===== config.mk =====
export PLATFORM = ihp-sg13g2
export DESIGN_NAME = proc_mem_arb
export DESIGN_NICKNAME = d
export VERILOG_FILES = /design/src/rtl/proc_mem_arb_pkg.sv /design/src/rtl/proc_mem_arb_starve.sv /design/src/rtl/proc_mem_arb.sv
export SDC_FILE = /design/constraint.sdc
export NUM_CORES = 1
export LEC_CHECK = 0
export ABC_CLOCK_PERIOD_IN_PS = 2100
export BUFFER_PORTS_ARGS = -buffer_cell sg13g2_buf_2
export CORE_MARGIN = 24
export CORE_UTILIZATION = 33
export CTS_CLUSTER_SIZE = 6
export DETAILED_ROUTE_END_ITERATION = 16
export PLACE_DENSITY_LB_ADDON = 0.3
export REMOVE_ABC_BUFFERS = 1
export SYNTH_ARGS = -nofsm -noshare
export SYNTH_HDL_FRONTEND = slang
export SYNTH_SLANG_ARGS = --single-unit
export TNS_END_PERCENT = 30

===== constraint.sdc =====
create_clock -name clk -period 2.1 [get_ports clk]
set_input_delay 0.21 -clock clk [delete_from_list [all_inputs] [get_ports clk]]
set_output_delay 0.21 -clock clk [all_outputs]
set_load 0.02 [all_outputs]

===== src/rtl/proc_mem_arb_pkg.sv =====
// Shared types and constants for the processor/memory arbiter.
//   state_t : arbiter FSM states
//   owner_t : who holds (or is being granted) the memory port
//   MEMREQ_READ / MEMREQ_WRITE : memreq_type encodings
//   STARVE_W : width of the fetch starvation counter (covers MAX_WAIT 1..15)
package proc_mem_arb_pkg;

   typedef enum logic [1:0] {IDLE, WAIT_I, WAIT_D} state_t;
   typedef enum logic [1:0] {NONE, I, D}           owner_t;

   localparam logic MEMREQ_READ  = 1'b0;
   localparam logic MEMREQ_WRITE = 1'b1;

   localparam int STARVE_W = 4;

endpackage


===== src/rtl/proc_mem_arb_starve.sv =====
// Saturating fetch-starvation counter.
//   clk, rst : clock, asynchronous active-low reset
//   inc      : count one lost arbitration (holds once saturated)
//   clr      : clear (wins over inc)
//   sat      : counter has reached MAX_WAIT
module proc_mem_arb_starve
   import proc_mem_arb_pkg::*;
#(
   parameter int MAX_WAIT = 4
) (
   input  logic clk,
   input  logic rst,
   input  logic inc,
   input  logic clr,
   output logic sat
);

   logic [STARVE_W-1:0] cnt;

   assign sat = (cnt == STARVE_W'(MAX_WAIT));

   always_ff @(posedge clk or negedge rst) begin
      if (!rst)             cnt <= '0;
      else if (clr)         cnt <= '0;
      else if (inc && !sat) cnt <= cnt + 1'b1;
   end

endmodule


===== src/rtl/proc_mem_arb.sv =====
// Shares one single-ported val/rdy memory between the instruction-fetch
// port (I) and the data port (D). One transaction outstanding at a time;
// the response is passed straight through to whichever port issued it.
//
// Ports:
//   clk, rst                      clock, asynchronous active-low reset
//   imemreq_*  / imemresp_*       fetch request / response
//   dmemreq_*  / dmemresp_*       data request / response
//   memreq_*   / memresp_*        unified memory request / response
//   err                           sticky: response arrived with nothing outstanding
//
// Build option PROC_MEM_ARB_RR_EN: round-robin between I and D instead of
// fixed data priority; the starvation counter is then not built.
module proc_mem_arb
   import proc_mem_arb_pkg::*;
#(
   parameter int MAX_WAIT = 4,
   parameter int AW       = 32,
   parameter int DW       = 32
) (
   input  logic          clk,
   input  logic          rst,
   input  logic          imemreq_val,
   output logic          imemreq_rdy,
   input  logic [AW-1:0] imemreq_addr,
   output logic          imemresp_val,
   output logic [DW-1:0] imemresp_data,
   input  logic          dmemreq_val,
   output logic          dmemreq_rdy,
   input  logic          dmemreq_type,
   input  logic [AW-1:0] dmemreq_addr,
   input  logic [DW-1:0] dmemreq_wdata,
   output logic          dmemresp_val,
   output logic [DW-1:0] dmemresp_rdata,
   output logic          memreq_val,
   input  logic          memreq_rdy,
   output logic          memreq_type,
   output logic [AW-1:0] memreq_addr,
   output logic [DW-1:0] memreq_wdata,
   input  logic          memresp_val,
   input  logic [DW-1:0] memresp_data,
   output logic          err
);

   state_t state;
   owner_t owner;
   owner_t grant;
   logic   armed;   // low for the first cycle after reset so no request leaks out
   logic   issue;

`ifdef PROC_MEM_ARB_RR_EN
   owner_t last_grant;

   always_comb begin
      grant = NONE;
      if (armed && state == IDLE) begin
         if (imemreq_val && dmemreq_val) grant = (last_grant == I) ? D : I;
         else if (dmemreq_val)           grant = D;
         else if (imemreq_val)           grant = I;
      end
   end

   always_ff @(posedge clk or negedge rst) begin
      if (!rst)       last_grant <= I;
      else if (issue) last_grant <= grant;
   end
`else
   logic starve_sat;

   // Each D issue that a waiting fetch loses counts against the fetch.
   proc_mem_arb_starve #(.MAX_WAIT(MAX_WAIT)) u_starve (
      .clk (clk),
      .rst (rst),
      .inc (dmemreq_rdy && imemreq_val),
      .clr (imemreq_rdy),
      .sat (starve_sat)
   );

   always_comb begin
      grant = NONE;
      if (armed && state == IDLE) begin
         if (starve_sat && imemreq_val) grant = I;
         else if (dmemreq_val)          grant = D;
         else if (imemreq_val)          grant = I;
      end
   end
`endif

   // Request mux; grant is already NONE outside IDLE.
   assign memreq_val   = (grant != NONE);
   assign memreq_type  = (grant == D) ? dmemreq_type  : MEMREQ_READ;
   assign memreq_addr  = (grant == D) ? dmemreq_addr  : imemreq_addr;
   assign memreq_wdata = (grant == D) ? dmemreq_wdata : '0;

   assign imemreq_rdy  = (grant == I) && memreq_rdy;
   assign dmemreq_rdy  = (grant == D) && memreq_rdy;
   assign issue        = imemreq_rdy || dmemreq_rdy;

   // Response pass-through to the recorded owner.
   assign imemresp_val   = memresp_val && (state == WAIT_I) && (owner == I);
   assign dmemresp_val   = memresp_val && (state == WAIT_D) && (owner == D);
   assign imemresp_data  = memresp_data;
   assign dmemresp_rdata = memresp_data;

   always_ff @(posedge clk or negedge rst) begin
      if (!rst) begin
         state <= IDLE;
         owner <= NONE;
         err   <= 1'b0;
         armed <= 1'b0;
      end else begin
         armed <= 1'b1;
         case (state)
            IDLE: begin
               // A response here belongs to nothing (e.g. abandoned by reset).
               if (memresp_val) err <= 1'b1;
               if (issue) begin
                  state <= (grant == I) ? WAIT_I : WAIT_D;
                  owner <= grant;
               end
            end
            WAIT_I, WAIT_D: begin
               if (memresp_val) begin
                  state <= IDLE;
                  owner <= NONE;
               end
            end
            default: begin
               state <= IDLE;
               owner <= NONE;
            end
         endcase
      end
   end

endmodule


# Word-level counts from Yosys, hierarchy flattened
# Index checks and enable logic that the tools add are counted.
# word_totals
regBits	10
inputBits	135
output_inout_bits	135
word_cells	48
# classes
n_addsub	1
n_eq_ne	9
mux	15
reduce_logical	18
# ops
operator	count
$mux W32	2
$mux W2	7
$logic_and A1 B1 Y1	10
$mux W4	2
$pmux W2 S2	2
$eq A2 B1 Y1 const B	3
$eq A2 B2 Y1 const B	3
$add A4 B1 Y4 const B	1
$eq A4 B3 Y1 const B	1
$ne A2 B2 Y1 const B	2
$reduce_and A2 Y1	2
$reduce_bool A2 Y1	2
$logic_not A2 Y1	1
$mux W1	2
$reduce_or A2 Y1	1
$logic_not A1 Y1	1
$logic_or A1 B1 Y1	1

# Depth between registers and ports, before layout
# Gate-level depths: netlist (run 1).
# logic_depth
ltp_word	10
mapped_depth	6
depth_no_buf	4

# Hierarchy
# From an unflattened synthesis (run 1), not the netlist that was laid out.
# hier_totals
hier_cells	188
area_unflattened_um2	2415.0
# modules_own_cells
module	instances	cells_each	area_per_inst_um2	seq_area_each_um2
proc_mem_arb	1	169	2070.2	244.9
proc_mem_arb_starve	1	19	344.7	196.0

# Worst setup path before layout (run 1)
# No wires, ideal clock.
# synth_path
path_kind	register to output
from	reg state[1]
to	out memreq_addr[14]
t_arrival_ns	0.965
required_ns	1.890
setup_slack_ns	0.925
path_stages_with_launch	6
path_buffers	2
path_cell_list	dfrbpq_1 nor2_1 and4_2 buf_16 buf_16 mux2_1
# synth_via
elab_chain_len	5
# synth_rtl
element	line_no	rtl
start: declaration	proc_mem_arb.sv:45	state_t state;
start signal: assignment	proc_mem_arb.sv:118	state <= (grant == I) ? WAIT_I : WAIT_D;
$logic_not A2 Y1	proc_mem_arb.sv:81	if (armed && state == IDLE) begin
$logic_and A1 B1 Y1	proc_mem_arb.sv:81	
$mux W2	proc_mem_arb.sv:81	
$eq A2 B2 Y1	proc_mem_arb.sv:92	assign memreq_addr = (grant == D) ? dmemreq_addr : imemreq_addr;
$mux W32	proc_mem_arb.sv:92	
end: declaration	proc_mem_arb.sv:38	output logic [AW-1:0] memreq_addr,
# Every way passes these cells.

# Worst setup path after layout (run 1)
# layout_path
from	reg state[1]
to	out memreq_wdata[29]
# layout_via
elab_chain_len	5
# layout_rtl
element	line_no	rtl
$logic_not A2 Y1	proc_mem_arb.sv:81	
$logic_and A1 B1 Y1	proc_mem_arb.sv:81	
$mux W2	proc_mem_arb.sv:81	
$eq A2 B2 Y1	proc_mem_arb.sv:93	assign memreq_wdata = (grant == D) ? dmemreq_wdata : '0;
$mux W32	proc_mem_arb.sv:93	
end: declaration	proc_mem_arb.sv:39	output logic [DW-1:0] memreq_wdata,
# Every way passes these cells.

==> results.sh, run 1 <==
export IMPL_relSlewSlack=0.892
export IMPL_rsz0062_at_grt="no"
export IMPL_start_util=0.344
export IMPL_setup_slack_ns=0.358
export IMPL_grt_overflow_total=0
export IMPL_clk_latency_ns=0.16
export IMPL_finalMaxSlewViolations=0
export IMPL_setup_tns_ns=0
export IMPL_grt_antenna_before_repair=0
export IMPL_fin_skew_ns=0.00180
export IMPL_crit_fanout=8
export IMPL_worst_r2r_path_depth=4
export IMPL_vias=1639
export IMPL_critPathCaptureType="output pin"
export IMPL_grt_pass1_wl_um=15400
export IMPL_nWellTaps=0
export IMPL_nets=444
export IMPL_metal2Wirelength_um=4170
export IMPL_drc=0
export IMPL_gp_congestion=0.730
export IMPL_dieHeight_um=135
export IMPL_finalWirelength_um=12300
export IMPL_setup_viol=0
export IMPL_grt_total_usage=0.0844
export IMPL_worst_pin_slew_ns=0.271
export IMPL_syn2layout_area_growth_pct=40.7
export IMPL_p_total_uw=687
export IMPL_clock_sinks=9
export IMPL_die_x_um=135
export IMPL_place_area_um2=3430
export IMPL_drv_fanout=0
export IMPL_hold_violations=0
export IMPL_cts_made_buffers=3
export IMPL_required_ns=1.89
export IMPL_htreeDepth=1
export IMPL_rows=22
export IMPL_fmax_mhz=574
export IMPL_finalNonFillerCells=308
export IMPL_wl_metal4_um=150
export IMPL_path_clk_slew_ns=0.04
export IMPL_synth_area_leader_cell="mux2_1"
export IMPL_metal3_length_um=7110
export IMPL_drive_above_1_share=0.597
export IMPL_cts_hold_buffers_added=0
export IMPL_ant_nets=0
export IMPL_io_pins=270
export IMPL_portBuffers=173
export IMPL_wl_per_cell_um=40.0
export IMPL_top_layer="Metal5"
export IMPL_dp_slack_ns=0.522
export IMPL_startpoint_type="flip-flop"
export IMPL_dr_pass1_iters=4
export IMPL_cts_tree="done"
export IMPL_fin_crit_ns=1.74
export IMPL_core_um2=7190
export IMPL_synth_yosys_seq_area_share=0.178
export IMPL_synth_area_top_cells="mux2_1 (21%), buf_1 (19%), dfrbpq_1 (18%), and2_1 (13%), buf_16 (5.5%)"
export IMPL_die_area_um2=18100
export IMPL_yosys_register_bits=9
export IMPL_post_route_period_util=0.830
export IMPL_leakagePower_nw=256
export IMPL_cts_buffer_depth=2
export IMPL_cts_setup_buffers=0
export IMPL_grt_max_degree=9
export IMPL_drv_cap=0
export IMPL_irDropWorstVdd_mv=2.41
export IMPL_crit_arrival_ns=1.53
export IMPL_grt_pass1_vias=1704
export IMPL_outcome="completed"
export IMPL_cts_resized_gates=0
export IMPL_yosysTopAreaCellShare=0.213
export IMPL_syn_area_per_cell_um2=12.9
export IMPL_vias_per_cell=5.32
export IMPL_place_hpwl_um=11400
export IMPL_worstSetupPathType="flip-flop to output pin"
export IMPL_hold_class="input pin to async pin"
export IMPL_fin_area_um2=3480
export IMPL_diodes=0
export IMPL_syn_cell_area_um2=2470
export IMPL_synth_distinct_cells=26
export IMPL_postSynthCellCount=191
export IMPL_powerDensity_nw_per_um2=198
export IMPL_synth_warnings=1
export IMPL_dpl_cell_count=304
export IMPL_drt_iter0_drc=105
export IMPL_clock_root_buffer="buf_4"
[cells by family (layout without fill, tap and decap cells)]
kind of cell    after synthesis  after routing  synth area share
buf+inv                      75            192             0.290
simple gates                 64             64             0.238
mux                          34             34             0.253
flops                         9              9             0.178
compound gates                6              6            0.0257
xor+xnor                      2              2            0.0117
other cells                   1              1           0.00294
[power by group]
part | total, mW | switching, mW | internal [mW]
logic | 0.312 | 0.146 | 0.165
registers | 0.285 | 0.0176 | 0.268
clock network | 0.0900 | 0.0361 | 0.0537
[worst paths after layout]
kind / endpoint / startpoint / slack (ns)
worst max register to register: owner[1] / state[1] / 0.96
worst max-delay path: memreq_wdata[29] / state[1] / 0.36
max in group asynchronous: u_starve.cnt[2] / rst / 1.65
worst min-delay path: err / rst / 0.25
worst min register to register: err / err / 0.29
min in group clk: err / memresp_val / 0.27
[metrics by stage]
stage                     utilization  hold slack [ns]
after floorplan                     -            0.292
after global placement          0.477            0.281
after detailed placement        0.477            0.279
after CTS                       0.484            0.249
after global routing            0.484            0.252
final                           0.484            0.253
[critical path, cell delays in order, from the launching register on]
cell,delay [ns]
dfrbpq_1,0.22
nor2_1,0.17
and4_2,0.29
buf_2,0.15
buf_1,0.16
buf_1,0.16
and2_1,0.11
buf_2,0.10
[layout make-up]
cell class | instances | area (um2)
fill | 445 | 3710
timing repair buffer | 184 | 1650
multi-input combinational | 106 | 1310
sequential | 9 | 441
clock buffer | 3 | 43.5
inverter | 4 | 21.8
tie | 1 | 7.26
clock inverter | 1 | 5.44
[metal layers]
layer | GRT usage | vias to the layer above
Metal1 | - | 801
Metal2 | 0.131 | 742
Metal3 | 0.171 | 52
Metal4 | 0.000775 | 44
Metal5 | 0.0252 | -
[placed cells by master, fill, tap and decap left out, types with 2 or more instances in the layout]
master | Yosys | layout
dfrbpq_1 | 9 | 9
xnor2_1 | 2 | 2
and2_1 | 35 | 35
nor4_1 | 3 | 3
nor2_1 | 8 | 8
inv_1 | 4 | 5
mux2_1 | 29 | 29
nand4_1 | 2 | 2
buf_2 | 0 | 174
or2_1 | 2 | 2
buf_4 | 0 | 3
a21oi_1 | 2 | 2
buf_1 | 64 | 10
nor3_1 | 2 | 2
a21o_1 | 2 | 2
nand2_1 | 4 | 4
nand3_1 | 3 | 3
mux2_2 | 5 | 5
[synthesized netlist by cell type]
library cell and count:
and4_2 1, buf_8 4, dfrbpq_1 9, nor2b_2 1, nand2b_1 1, and3_1 1
xnor2_1 2, nand2_1 4, nand3_1 3, nor4_1 3, mux2_2 5, nand4_1 2
o21ai_1 1, and2_1 35, tiehi 1, buf_1 64, a21o_1 2, nor2_1 8
and4_1 1, a22oi_1 1, buf_16 3, inv_1 4, a21oi_1 2, mux2_1 29
or2_1 2, nor3_1 2
[sequential cells by signal (all words and copies together), names as in the netlist]
register,cells
owner,2
u_starve.cnt,4
err,1
armed,1
state,1
No activity file was read; power rests on OpenSTA's default activity.
==> run 2, diff against run 1 <==
--- a/config.mk
+++ b/config.mk
@@ -5,10 +5,10 @@
 export SDC_FILE = /design/constraint.sdc
 export NUM_CORES = 1
 export LEC_CHECK = 0
-export ABC_CLOCK_PERIOD_IN_PS = 2100
+export ABC_CLOCK_PERIOD_IN_PS = 1600
 export BUFFER_PORTS_ARGS = -buffer_cell sg13g2_buf_2
 export CORE_MARGIN = 24
-export CORE_UTILIZATION = 33
+export CORE_UTILIZATION = 28
 export CTS_CLUSTER_SIZE = 6
 export DETAILED_ROUTE_END_ITERATION = 16
 export PLACE_DENSITY_LB_ADDON = 0.3
==> constraint.sdc (replaced) <==
create_clock -name clk -period 1.6 [get_ports clk]
set_input_delay 0.16 -clock clk [delete_from_list [all_inputs] [get_ports clk]]
set_output_delay 0.16 -clock clk [all_outputs]
set_load 0.02 [all_outputs]
==> results.sh, run 2 (same netlist as run 1, synthesis figures left out) <==
export IMPL_core_um2=8490
export IMPL_metal2Wirelength_um=4570
export IMPL_clk_latency_ns=0.16
export IMPL_gp_congestion=0.692
export IMPL_drive_above_1_share=0.605
export IMPL_syn2layout_area_growth_pct=42.7
export IMPL_die_x_um=142
export IMPL_required_ns=1.44
export IMPL_drv_cap=0
export IMPL_cts_buffer_depth=2
export IMPL_hold_violations=0
export IMPL_irDropWorstVdd_mv=2.40
export IMPL_worst_pin_slew_ns=0.289
export IMPL_setup_tns_ns=0
export IMPL_path_clk_slew_ns=0.04
export IMPL_drv_fanout=0
export IMPL_fin_area_um2=3530
export IMPL_grt_antenna_before_repair=0
export IMPL_fin_skew_ns=0.000773
export IMPL_grt_total_usage=0.0781
export IMPL_finalNonFillerCells=311
export IMPL_metal3_length_um=6920
export IMPL_grt_pass1_vias=1753
export IMPL_fin_crit_ns=1.51
export IMPL_drt_iter0_drc=92
export IMPL_layout_commonest_cell="buf_2"
export IMPL_nFillCells=557
export IMPL_multi_input_area_um2=1310
export IMPL_regArea_um2=441
export IMPL_crit_arrival_ns=1.35
export IMPL_final_cell_mix="buf_2 (176), and2_1 (35), mux2_1 (29)"
export IMPL_cts_setup_buffers=0
export IMPL_outcome="completed"
export IMPL_dp_slack_ns=0.256
export IMPL_relSlewSlack=0.885
export IMPL_largest_reg_flops=4
export IMPL_nWellTaps=0
export IMPL_setup_slack_ns=0.0887
export IMPL_clock_sinks=9
export IMPL_place_area_um2=3470
export IMPL_vias_per_cell=5.41
export IMPL_critPathCaptureType="output pin"
export IMPL_diodes=0
export IMPL_startpoint_type="flip-flop"
export IMPL_worst_r2r_path_depth=5
export IMPL_fmax_mhz=662
export IMPL_largestRegisters="u_starve.cnt (4), owner (2)"
export IMPL_cts_made_buffers=3
export IMPL_clock_root_buffer="buf_4"
export IMPL_finalMaxSlewViolations=0
export IMPL_htreeDepth=1
export IMPL_ant_nets=0
export IMPL_setup_viol=0
export IMPL_portBuffers=173
export IMPL_powerDensity_nw_per_um2=260
export IMPL_wl_per_cell_um=40.8
export IMPL_grt_pass1_wl_um=15700
export IMPL_rsz0062_at_grt="no"
export IMPL_largest_register="u_starve.cnt"
export IMPL_place_hpwl_um=11700
export IMPL_start_util=0.291
export IMPL_leakagePower_nw=335
export IMPL_crit_fanout=8
export IMPL_grt_overflow_total=0
export IMPL_cts_tree="done"
export IMPL_dpl_cell_count=307
export IMPL_finalWirelength_um=12700
export IMPL_nets=447
export IMPL_reg2reg_to="owner[0]"
export IMPL_whs_ns=0.201
export IMPL_dr_pass1_iters=4
export IMPL_r2r_setup_slack_ns=0.42
export IMPL_dieHeight_um=142
export IMPL_die_area_um2=20100
export IMPL_rows=24
export IMPL_hold_class="input pin to async pin"
export IMPL_grt_max_degree=9
export IMPL_io_pins=270
export IMPL_post_route_period_util=0.945
export IMPL_worstReg2RegStart="state[1]"
export IMPL_drc=0
export IMPL_worstSetupPathType="flip-flop to output pin"
export IMPL_vias=1683
export IMPL_wl_metal4_um=116
-- run 2: where the power goes --
group          switching, mW  internal (mW)
clock                 0.0499         0.0705
sequential            0.0247          0.351
combinational          0.196          0.223
-- run 2: critical path, stage by stage, from the launching register on --
cell and delay, ns:
dfrbpq_1 0.20, nor2b_2 0.10, nand3_1 0.07, and4_2 0.27, buf_8 0.12, buf_2 0.12
mux2_2 0.20, buf_2 0.10
-- run 2: final cells by class --
cell class / instances / area share
flip-flops and latches: 9 / 0.125
repair buffers: 187 / 0.482
clock inverters: 1 / 0.00154
inverters: 4 / 0.00618
tie cells: 1 / 0.00206
clock buffers: 3 / 0.0124
multi-input cells: 106 / 0.371
-- run 2: worst max path at each step --
stage               startpoint                to  slack (ns)  cells past startpoint
2_1_floorplan         state[1]   memreq_addr[10]        0.21                      3
3_3_place_gp   u_starve.cnt[2]  memreq_wdata[13]        0.31                      7
3_5_place_dp   u_starve.cnt[2]  memreq_wdata[18]        0.26                      7
4_1_cts        u_starve.cnt[2]  memreq_wdata[18]        0.07                      7
5_1_grt        u_starve.cnt[2]    memreq_addr[2]       0.003                      7
6_report       u_starve.cnt[2]    memreq_addr[1]        0.09                      7
-- run 2: metrics by stage --
stage,power [mW],utilization
2_1_floorplan,0.588,-
3_3_place_gp,0.793,0.409
3_5_place_dp,0.798,0.409
4_1_cts,0.919,0.414
5_1_grt,0.962,0.415
6_report,0.916,0.415
-- run 2: per-layer routing --
metal	part of all wire	vias up	track usage
Metal4	0.0091	42	0
Metal3	0.55	55	0.150
Metal5	0.085	-	0.0278
Metal2	0.36	777	0.127
Metal1	-	809	-
-- run 2: what timing repair did --
action | 4_1_cts | 5_1_grt
setup endpoints to repair | 0 | 15
hold buffers | 0 | 0
resized for setup | 0 | 2
==> run 3, diff against run 2 <==
--- a/config.mk
+++ b/config.mk
@@ -9,6 +9,7 @@
 export BUFFER_PORTS_ARGS = -buffer_cell sg13g2_buf_2
 export CORE_MARGIN = 24
 export CORE_UTILIZATION = 28
+export CTS_BUF_LIST = sg13g2_buf_16
 export CTS_CLUSTER_SIZE = 6
 export DETAILED_ROUTE_END_ITERATION = 16
 export PLACE_DENSITY_LB_ADDON = 0.3
==> results.sh, run 3 (same netlist as run 1, synthesis figures left out) <==
export IMPL_outcome="completed"
export IMPL_drt_iter0_drc=127
export IMPL_required_ns=1.44
export IMPL_vias=1673
export IMPL_finalNonFillerCells=311
export IMPL_hold_class="input pin to async pin"
export IMPL_dr_pass1_iters=4
export IMPL_crit_arrival_ns=1.30
export IMPL_cts_buffer_depth=2
export IMPL_final_cell_mix="buf_2 (176), and2_1 (35), mux2_1 (29)"
export IMPL_cts_tree="done"
export IMPL_finalWirelength_um=12800
export IMPL_leakagePower_nw=332
export IMPL_fin_skew_ns=0.000449
export IMPL_die_area_um2=20100
export IMPL_drv_cap=0
export IMPL_syn2layout_area_growth_pct=46.1
export IMPL_portBuffers=173
export IMPL_nWellTaps=0
export IMPL_cts_setup_buffers=0
export IMPL_clk_latency_ns=0.12
export IMPL_gp_congestion=0.692
export IMPL_fmax_mhz=686
export IMPL_grt_total_usage=0.0788
export IMPL_rsz0062_at_grt="no"
export IMPL_largest_register="u_starve.cnt"
export IMPL_irDropWorstVdd_mv=2.94
export IMPL_worstSetupPathType="flip-flop to output pin"
export IMPL_fin_util=0.425
export IMPL_finalMaxSlewViolations=0
export IMPL_post_route_period_util=0.911
export IMPL_grt_max_degree=9
export IMPL_die_x_um=142
export IMPL_critPathCaptureType="output pin"
export IMPL_wl_metal4_um=75
export IMPL_cts_hold_buffers_added=0
export IMPL_setup_slack_ns=0.143
export IMPL_worst_pin_slew_ns=0.286
export IMPL_largestRegisters="u_starve.cnt (4), owner (2)"
export IMPL_whs_ns=0.249
export IMPL_grt_pass1_vias=1753
export IMPL_cts_made_buffers=3
export IMPL_diodes=0
export IMPL_core_um2=8490
export IMPL_powerDensity_nw_per_um2=318
export IMPL_path_clk_slew_ns=0.02
export IMPL_drv_fanout=0
export IMPL_rows=24
export IMPL_hold_violations=0
export IMPL_dieHeight_um=142
export IMPL_grt_overflow_total=0
export IMPL_drc=0
export IMPL_grt_pass1_wl_um=15800
export IMPL_htreeDepth=1
export IMPL_clock_root_buffer="buf_16"
export IMPL_cts_resized_gates=0
export IMPL_nets=447
export IMPL_grt_antenna_before_repair=0
export IMPL_ant_nets=0
export IMPL_metal2Wirelength_um=4680
export IMPL_setup_viol=0
export IMPL_dp_slack_ns=0.256
export IMPL_fin_crit_ns=1.46
export IMPL_metal3_length_um=6940
export IMPL_startpoint_type="flip-flop"
export IMPL_place_hpwl_um=11700
export IMPL_setup_tns_ns=0
export IMPL_dpl_cell_count=307
export IMPL_drive_above_1_share=0.601
export IMPL_clock_sinks=9
export IMPL_start_util=0.291
export IMPL_wl_per_cell_um=41.1
export IMPL_relSlewSlack=0.886
export IMPL_layout_commonest_cell="buf_2"
export IMPL_crit_fanout=8
export IMPL_io_pins=270
export IMPL_largest_reg_flops=4
export IMPL_vias_per_cell=5.38
-- run 3: power by group --
part	total [mW]	internal [mW]	switching, mW
sequential	0.379	0.353	0.0265
clock	0.350	0.274	0.0754
combinational	0.420	0.222	0.198
total	1.15	0.849	0.300
-- run 3: metal layers --
layer / vias to the layer above / share of wire / global-route usage
Metal1: 808 / - / -
Metal2: 778 / 0.37 / 0.129
Metal3: 48 / 0.54 / 0.151
Metal4: 39 / 0.0059 / 0
Metal5: - / 0.085 / 0.0278
-- run 3: per-stage QoR --
step | area (um2) | power (mW)
after detailed placement | 3470 | 0.798
final | 3610 | 1.15
after CTS | 3610 | 1.15
after floorplan | 1780 | 0.588
after global routing | 3610 | 1.20
after global placement | 3470 | 0.793
-- run 3: path summary, 6_finish.rpt --
kind,startpoint,endpoint,slack (ns),depth (start not counted)
worst max-delay path,u_starve.cnt[2],memreq_addr[1],0.14,7
worst min-delay path,rst,armed,0.25,1
worst max register to register,state[1],owner[0],0.40,5
worst min register to register,err,err,0.28,1
max in group asynchronous,rst,u_starve.cnt[1],1.15,2
min in group clk,memresp_val,err,0.26,2
-- run 3: layout make-up --
cell class | count | area, um2
Fill cell | 554 | 4880
Timing Repair Buffer | 187 | 1690
Multi-Input combinational cell | 106 | 1310
Sequential cell | 9 | 441
Clock buffer | 3 | 136
Inverter | 4 | 21.8
Tie cell | 1 | 7.26
Clock inverter | 1 | 5.44
-- run 3: critical path: stages, from the launching register on --
cell      delay [ns]
dfrbpq_1        0.19
nor2b_2         0.10
nand3_1         0.07
and4_2          0.27
buf_8           0.12
buf_2           0.12
mux2_2          0.20
buf_2           0.10
